### config.mk
export PLATFORM = ihp-sg13g2
export DESIGN_NAME = fetch_stage
export DESIGN_NICKNAME = d
export VERILOG_FILES = /design/src/rtl/fetch_stage.sv
export SDC_FILE = /design/constraint.sdc
export NUM_CORES = 1
export LEC_CHECK = 0
export ABC_AREA = 0
export BUFFER_PORTS_ARGS = -buffer_cell sg13g2_buf_4
export CORE_AREA = 24 24 164 167
export DETAILED_ROUTE_END_ITERATION = 6
export DIE_AREA = 0 0 188 191
export GPL_ROUTABILITY_DRIVEN = 0
export PLACE_DENSITY = 0.71
export SLEW_MARGIN = 10
export SYNTH_ARGS = -nofsm -noshare
export SYNTH_HDL_FRONTEND = slang
export SYNTH_SLANG_ARGS = --single-unit
### constraint.sdc
create_clock -name clk -period 2.6 [get_ports clk]
set_input_delay 0.13 -clock clk [delete_from_list [all_inputs] [get_ports clk]]
set_output_delay 0.13 -clock clk [all_outputs]
set_load 0.01 [all_outputs]
### src/rtl/fetch_stage.sv
// Instruction-fetch stage: owns the fetch PC, drives the ROM address and presents
// the fetched instruction to decode, with a one-entry hold buffer that covers stalls.
module fetch_stage #(
  parameter logic [31:0] RESET_PC = 32'h0000_0000,
  parameter logic [31:0] NOP_INST = 32'h0000_0013
) (
  input  logic        clk,
  input  logic        rst,
  output logic [31:0] irom_addr,
  input  logic [31:0] irom_rdata,
  input  logic        stall,
  input  logic        redirect_valid,
  input  logic [31:0] redirect_pc,
  output logic [31:0] pc_if,
  output logic [31:0] pc_dec,
  output logic [31:0] inst_dec,
  output logic        valid_dec
);

  logic [31:0] hold_inst;
  logic        hold_vld;
  logic        redirect_lsb_unused;

  // Targets are word aligned; the low two bits are discarded by design.
  assign redirect_lsb_unused = ^redirect_pc[1:0];

  assign irom_addr = pc_if;

  // IF -> ID boundary: redirect beats stall, stall beats advance.
  always_ff @(posedge clk or posedge rst) begin
    if (rst) begin
      pc_if     <= RESET_PC;
      pc_dec    <= 32'h0000_0000;
      valid_dec <= 1'b0;
      hold_inst <= 32'h0000_0000;
      hold_vld  <= 1'b0;
    end else if (redirect_valid) begin
      pc_if     <= {redirect_pc[31:2], 2'b00};
      valid_dec <= 1'b0;
      hold_vld  <= 1'b0;
    end else if (stall) begin
      // The ROM re-reads pc_if while stalled, so keep the decoder's word here.
      if (!hold_vld) begin
        hold_inst <= irom_rdata;
        hold_vld  <= 1'b1;
      end
    end else begin
      pc_dec    <= pc_if;
      pc_if     <= pc_if + 32'd4;
      valid_dec <= 1'b1;
      hold_vld  <= 1'b0;
    end
  end

  always_comb begin
    inst_dec = irom_rdata;
    if (!valid_dec)
      inst_dec = NOP_INST;
    else if (hold_vld)
      inst_dec = hold_inst;
  end

endmodule

==> out/metrics.cfg, run 1 <==
[clock_tree]
cts_buffers=17
clock_path_buffers=2
cts_tree=built
htree_levels=4
ctsRootBufferMaster=buf_8
clk_pin_slew_ps=30
clock-sinks=94
clock_latency_ps=290
post-cts-setup-buffers=0
cts-resized-gates=0

[floorplan]
core_area_mm2=0.0195
die_h_um=191
die_area_mm2=0.0359
start_util_pct=44.1
rows=37
die_w_um=188
io_pins=197
tap-cell-count=0

[global_routing]
grt_usage_pct=7.72
grt_start_max_net_pins=17
grt_overflow=0
grt_pass1_vias=4227
antenna_found_initial=0
grt_pass1_wl_mm=31.1

[placed_design]
hpwl_mm=17.0
numPortBuffers=188

[synth]
synthCells=467
yosysSeqAreaShare_pct=53.5
synth-warning-count=1
yosysUniqueCellTypes=25
synth-seq-cells=94
synthesis.area_mm2=0.00861
postSynthAreaPerCell_um2=18.4

[worst_setup_path]
path_common_cell=buf_1
critPathMaxStageDelay_ps=240
cp-start-kind=register
crit_path_cell_trace=buf_1 -> buf_1 -> buf_1 -> buf_1 -> buf_1 -> nand2_1 -> a21oi_1 -> buf_4
crit_arrival_ps=1650
crit_family=buffers and inverters
path_max_fanout=8
crit_type=reg2out
cp-end-kind=output pin
crit_slowest_cell=dfrbpq_1
worst_ep_required_time_ps=2470
cp_num_buf_inv=6

[route]
avgRoutedWirePerCell_um=30.1
detail_route.first_pass.iterations=4
route.vias.total=3839
drcViolationCount=0
ant_nets=0
wirelength_mm=20.6
via_per_inst=5.60
drt_iter0_drc=174

[power]
peakVddDrop_mv=4.11
power_density_mw_per_mm2=349
power.leakage_nw=573
total_power_w=0.00430

[timing]
drv_fanout=1
grt_setup_unrepaired=false
setup_viol=0
hold_viol_final=0
tightest_slew_ps=388
finalCritPeriodShare_pct=68.6
skew_ps=4.85
timing.fmax_mhz=561
period_minus_slack_ps=1780
setup-tns-final_ps=0
finalMaxSlewViolations=0
slew_headroom_pct=84.5

[finish]
syn2layout_area_growth_pct=43.0
seq_area_mm2=0.00460
fillers=915
drive_above_1_share_pct=30.2
multi_input_area_mm2=0.00343
n_antenna_cell=0
layout_commonest_cell=buf_4
post-route-util_pct=63.0
layout_common_cells=buf_4, dfrbpq_1, nand2_1, mux2_1, buf_1
final_nets=753

[outcome]
violations=fanout limit
status=finished, violations left

[run]
maxCapViolations=0

[hold_path]
min_path_type=in2reg

registers in the layout, summed over array words and instances (netlist names):
| register | count |
|---|---|
| valid_dec | 1 |
| irom_addr | 30 |
| hold_inst | 32 |
| hold_vld | 1 |
| pc_dec | 30 |
power by group:
group	internal, W	total, W	switching (W)
logic	0.000394	0.000642	0.000249
clock network	0.000922	0.00134	0.000421
registers	0.00220	0.00231	0.000109
total	0.00352	0.00430	0.000778
final cells by class:
class | count | share of cell area, %
tie cells | 6 | 0.354
flip-flops and latches | 94 | 37.4
inverters | 4 | 0.177
multi-input cells | 301 | 27.8
clock buffers | 17 | 6.08
repair buffers | 261 | 28.1
clock inverters | 2 | 0.0884
cell usage after synthesis (all sizes together):
cell type | instances | area, um2
nor2 | 2 | 14.5
dfrbpq | 94 | 4600
nand3b | 1 | 12.7
mux2 | 63 | 1140
xnor2 | 8 | 116
nor4 | 4 | 65.3
or3 | 1 | 12.7
nand2b | 32 | 290
and2 | 8 | 72.6
buf | 67 | 550
nand4 | 14 | 152
and3 | 1 | 12.7
nand3 | 11 | 99.8
inv | 4 | 21.8
tielo | 1 | 7.26
and4 | 4 | 58.1
a21oi | 30 | 272
o21ai | 29 | 263
nand2 | 67 | 486
nor2b | 3 | 27.2
or2 | 1 | 9.07
xor2 | 22 | 319
tightest hold or removal path: cells and delay by family:
family / cells / cell delay (ps)
buf+inv: 1 / 60
compound gates: 1 / 40
simple gates: 1 / 40
what timing repair did:
action / 4_1_cts / 5_1_grt
endpoints found under the setup margin: 0 / 0
endpoints found under the hold margin: 20 / 2
hold buffers: 20 / 2
final timing paths:
path | slack [ps] | to | start | depth (start not counted)
max in group asynchronous | 1700 | hold_inst[21] | rst | 5
hold / removal | 10 | irom_addr[10] | redirect_pc[10] | 3
setup reg to reg | 930 | irom_addr[11] | irom_addr[2] | 7
hold reg to reg | 320 | hold_inst[0] | hold_inst[0] | 1
setup / recovery | 820 | inst_dec[7] | hold_vld | 8
min in group asynchronous | 140 | hold_inst[7] | rst | 2
per-layer routing:
metal / global-route usage (%) / wire, um / part of all wire [%]
Metal5: 0 / 0 / 0
Metal4: 0 / 103 / 0.50
Metal3: 13.2 / 9850 / 48
Metal2: 18.2 / 10600 / 52
logic make-up after synthesis:
group / synth area share, %
AND/OR/NAND/NOR: 15.3
flip-flops: 53.5
buffers and inverters: 6.64
multiplexers: 13.3
AO/OA/AOI/OAI: 6.22
XOR/XNOR: 5.06
other: 0.0843
stage by stage:
stage	cell area [um2]	std cells	hold WS (ps)	worst slack [ps]
floorplan	8650	472	226	641
global placement	11200	644	295	1010
detailed placement	11200	644	297	945
CTS	12300	683	0.782	792
global route	12300	685	0.386	653
finish	12300	685	11.3	818
Power figures use the tool's default switching activity.
==> inputs of run 2 (changes only) <==
clock period = 1.7 ns   (was 2.6 ns; I/O delays follow)
==> run 2 against run 1 <==
Effect of this change: the flow still finishes with violations (fanout limit); critical endpoint is now inst_dec[10]; largest power group unchanged; combinational power rose by 64%; via count rose by 4.8%; final cell count rose by 7.4%; global-route usage rose by 0.25 points.
==> out/metrics.cfg, run 2 (synthesis gave the netlist of run 1 again) <==
[placed_design]
hpwl_mm=16.9
dp_cells=652
numPortBuffers=188
post-place-ws_ps=249

[clock_tree]
clock_latency_ps=290
cts_buffers=17
clock_path_buffers=2
cts_tree=built
clock-sinks=94
ctsRootBufferMaster=buf_8
post-cts-setup-buffers=0
clk_pin_slew_ps=30
htree_levels=4
cts-resized-gates=0

[route]
ant_nets=0
via_per_inst=5.47
avgRoutedWirePerCell_um=28.9
wirelength_mm=21.3
drt_iter0_drc=146
drcViolationCount=0
detail_route.first_pass.iterations=4
route.vias.total=4023

[outcome]
violations=fanout limit
status=finished, violations left

[finish]
drive_above_1_share_pct=28.4
largest_reg_flops=32
layout_common_cells=buf_4, dfrbpq_1, nand2_1, dlygate4sd3_1, mux2_1
final_cells=736
post-route-util_pct=67.0
layout_commonest_cell=buf_4
n_antenna_cell=0
syn2layout_area_growth_pct=51.9
final_nets=804
regMostFlops=hold_inst

[global_routing]
grt_overflow=0
grt_pass1_wl_mm=32.2
grt_usage_pct=7.97
grt_pass1_vias=4452
antenna_found_initial=0
grt_start_max_net_pins=17

[worst_setup_path]
crit_arrival_ps=1430
r2r_setup_slack_ps=220
cp-end-kind=output pin
cp-start-kind=register
worst_ep_required_time_ps=1620
path_max_fanout=8
crit_type=reg2out

[timing]
tightest_slew_ps=373
timing.fmax_mhz=660
hold_viol_final=0
grt_setup_unrepaired=false
setup-tns-final_ps=0
finalCritPeriodShare_pct=89.1
drv_fanout=1
setup_viol=0
skew_ps=2.82
period_minus_slack_ps=1510
setup_slack_ps=186
finalMaxSlewViolations=0
slew_headroom_pct=85.1

[hold_path]
min_path_type=in2async

[power]
power.leakage_nw=548
peakVddDrop_mv=5.21
power_density_mw_per_mm2=507

[floorplan]
tap-cell-count=0
rows=37
die_h_um=191
die_w_um=188
die_area_mm2=0.0359
io_pins=197
core_area_mm2=0.0195
start_util_pct=44.1

[run]
maxCapViolations=0

-- run 2: path summary, 6_finish.rpt --
kind,cells after the start,start,endpoint
max in group asynchronous,4,rst,pc_dec[25]
min reg2reg,1,pc_dec[6],pc_dec[6]
min,2,rst,pc_dec[11]
max reg2reg,6,irom_addr[2],irom_addr[28]
max,7,hold_vld,inst_dec[10]
min in group clk,1,pc_dec[6],pc_dec[6]
-- run 2: area by class of cell --
| type | instances | area [um2] |
|---|---|---|
| Fill cell | 839 | 6460 |
| Sequential cell | 94 | 4600 |
| Inverter | 4 | 23.6 |
| Tie cell | 6 | 43.5 |
| Multi-Input combinational cell | 301 | 3430 |
| Clock buffer | 17 | 749 |
| Timing Repair Buffer | 312 | 4220 |
| Clock inverter | 2 | 10.9 |
-- run 2: critical path: stages (launching register included) --
cell and delay, ps:
dfrbpq_1 250, buf_1 160, buf_1 150, buf_1 130, buf_1 150, nand2_1 90
a21oi_1 90, buf_4 130
-- run 2: metrics by stage --
stage	power (W)	instance area, um2	hold WS (ps)
finish	0.00663	13100	66.2
global route	0.00686	13100	65.6
CTS	0.00668	13100	8.58
detailed placement	0.00452	11300	245
global placement	0.00450	11300	244
floorplan	0.00395	8650	181
-- run 2: per-layer routing --
layer,vias to the layer above,track usage [%],wire (um)
Metal5,-,0,0
Metal4,0,0,236
Metal3,30,13.9,10300
Metal2,1840,18.5,10700
Metal1,2153,-,-
-- run 2: power breakdown --
group	switching (W)	internal [W]	total, W
combinational	0.000396	0.000657	0.00105
sequential	0.000164	0.00337	0.00353
clock	0.000633	0.00141	0.00204
-- run 2: repair_timing --
item	in CTS	in global routing
setup endpoints to repair	0	0
hold buffers	64	1
endpoints found under the hold margin	63	1
==> inputs of run 3 (changes only) <==
CELL_PAD_IN_SITES_DETAIL_PLACEMENT = 1   (was not set)
CELL_PAD_IN_SITES_GLOBAL_PLACEMENT = 1   (was not set)
CORE_AREA = 24 24 172 175   (was 24 24 164 167)
CTS_BUF_LIST = sg13g2_buf_4 sg13g2_buf_8   (was not set)
DIE_AREA = 0 0 196 199   (was 0 0 188 191)
PLACE_DENSITY = 0.8   (was 0.71)
==> run 3 against run 2 <==
Effect of this change: total power shrank 13%; flip-flop and latch count unchanged; sequential share of layout area increased by 3.8 points; routed wire length is 4.1% higher; utilization shrank 13 points; clock power shrank 38%; global-route usage decreased by 0.42 points; the flow still finishes with violations (fanout limit); largest power group unchanged; non-clock buffer count decreased by 56.
==> out/metrics.cfg, run 3 (synthesis gave the netlist of run 1 again) <==
[worst_setup_path]
crit_arrival_ps=1400
cp_num_buf_inv=5
cp-start-kind=register
critPathMaxStageDelay_ps=220
crit_type=reg2out
crit_slowest_cell=dfrbpq_1
path_common_cell=buf_1
worst_ep_required_time_ps=1620
crit_family=buffers and inverters
cp-end-kind=output pin
crit_path_cell_trace=buf_1 -> buf_1 -> buf_1 -> buf_1 -> nand2_1 -> a21oi_1 -> buf_4
path_max_fanout=8

[finish]
syn2layout_area_growth_pct=37.0
post-route-util_pct=54.1
layout_commonest_cell=buf_4
largest_reg_flops=32
drive_above_1_share_pct=31.0
n_antenna_cell=0
layout_common_cells=buf_4, dfrbpq_1, nand2_1, mux2_1, buf_1
regMostFlops=hold_inst
final_nets=748
fillers=1383

[hold_path]
min_path_type=in2reg

[global_routing]
grt_overflow=0
grt_pass1_wl_mm=33.0
grt_start_max_net_pins=17
antenna_found_initial=0
grt_pass1_vias=4389
grt_usage_pct=7.56

[timing]
period_minus_slack_ps=1480
grt_setup_unrepaired=false
setup-tns-final_ps=0
slew_headroom_pct=82.7
skew_ps=6.12
timing.fmax_mhz=673
finalMaxSlewViolations=0
finalCritPeriodShare_pct=87.3
setup_viol=0
setup_slack_ps=215
tightest_slew_ps=434
hold_viol_final=0
drv_fanout=1
finalHoldWorstSlack_ps=20.5

[power]
peakVddDrop_mv=21.2
power_density_mw_per_mm2=490
power.leakage_nw=662

[outcome]
violations=fanout limit
status=finished, violations left

[route]
wl_metal4_um=277
ant_nets=0
drt-metal2-wl_mm=11.7
wirelength_mm=22.2
dr_wl_metal3_mm=10.2
dr.max_layer_used=Metal4
drcViolationCount=0
route.vias.total=3858
avgRoutedWirePerCell_um=32.6
via_per_inst=5.67
detail_route.first_pass.iterations=6
drt_iter0_drc=178

[floorplan]
core_area_mm2=0.0218
die_w_um=196
tap-cell-count=0
die_h_um=199
rows=39
die_area_mm2=0.0390
start_util_pct=39.5
io_pins=197

[clock_tree]
ctsRootBufferMaster=buf_8
clk_pin_slew_ps=30
cts_buffers=17
clock_path_buffers=2
clock_latency_ps=230
cts_tree=built
htree_levels=4
clock-sinks=94

[run]
maxCapViolations=0

[placed_design]
hpwl_mm=18.3
post-place-ws_ps=150
numPortBuffers=188

run 3: cell types whose count changed in the layout (fill, tap and decap cells not counted):
| cell | change |
|---|---|
| buf_16 | -16 |
| buf_4 | +1 |
| buf_8 | +16 |
| dlygate4sd3_1 | -59 |
| buf_1 | +1 |
| buf_2 | +1 |
run 3: layer usage:
layer | vias to the layer above | GRT usage [%]
Metal3 | 26 | 12.5
Metal4 | 0 | 0.138
Metal1 | 2039 | -
Metal5 | - | 0
Metal2 | 1793 | 18.3
run 3: worst min-delay path, stage by stage:
cell and delay, ps:
buf_4 60, nand2_1 40, o21ai_1 40
run 3: report_power, final:
group	internal (W)	switching, W	total, W
clock network	0.000731	0.000535	0.00127
registers	0.00337	0.000170	0.00354
logic	0.000588	0.000386	0.000974
run 3: what timing repair did:
action	in CTS	in global routing
setup buffers	0	3
endpoints found under the setup margin	0	1
hold buffers	4	2
endpoints found under the hold margin	4	2
resized for setup	0	0
run 3: final timing paths:
kind	start	to	slack [ps]	cells after the start
setup / recovery	hold_vld	inst_dec[11]	220	7
max in group asynchronous	rst	pc_dec[29]	1010	4
min in group asynchronous	rst	pc_dec[9]	140	2
hold reg to reg	hold_inst[30]	hold_inst[30]	320	1
hold / removal	redirect_pc[5]	irom_addr[5]	20	3
setup reg to reg	irom_addr[15]	irom_addr[25]	230	6
run 3: final cells by class:
type	count	area (um2)	area share [%]
Clock inverter	2	10.9	0.0923
Inverter	4	23.6	0.200
Tie cell	6	43.5	0.369
Multi-Input combinational cell	301	3430	29.0
Clock buffer	17	401	3.40
Timing Repair Buffer	256	3290	27.9
Sequential cell	94	4600	39.0
run 3: through the flow:
stage / total power, W / instance area [um2] / std cells
after CTS: 0.00583 / 11700 / 675
final: 0.00578 / 11800 / 680
after floorplan: 0.00395 / 8650 / 472
after detailed placement: 0.00454 / 11300 / 652
after global routing: 0.00602 / 11800 / 680
after global placement: 0.00450 / 11300 / 652
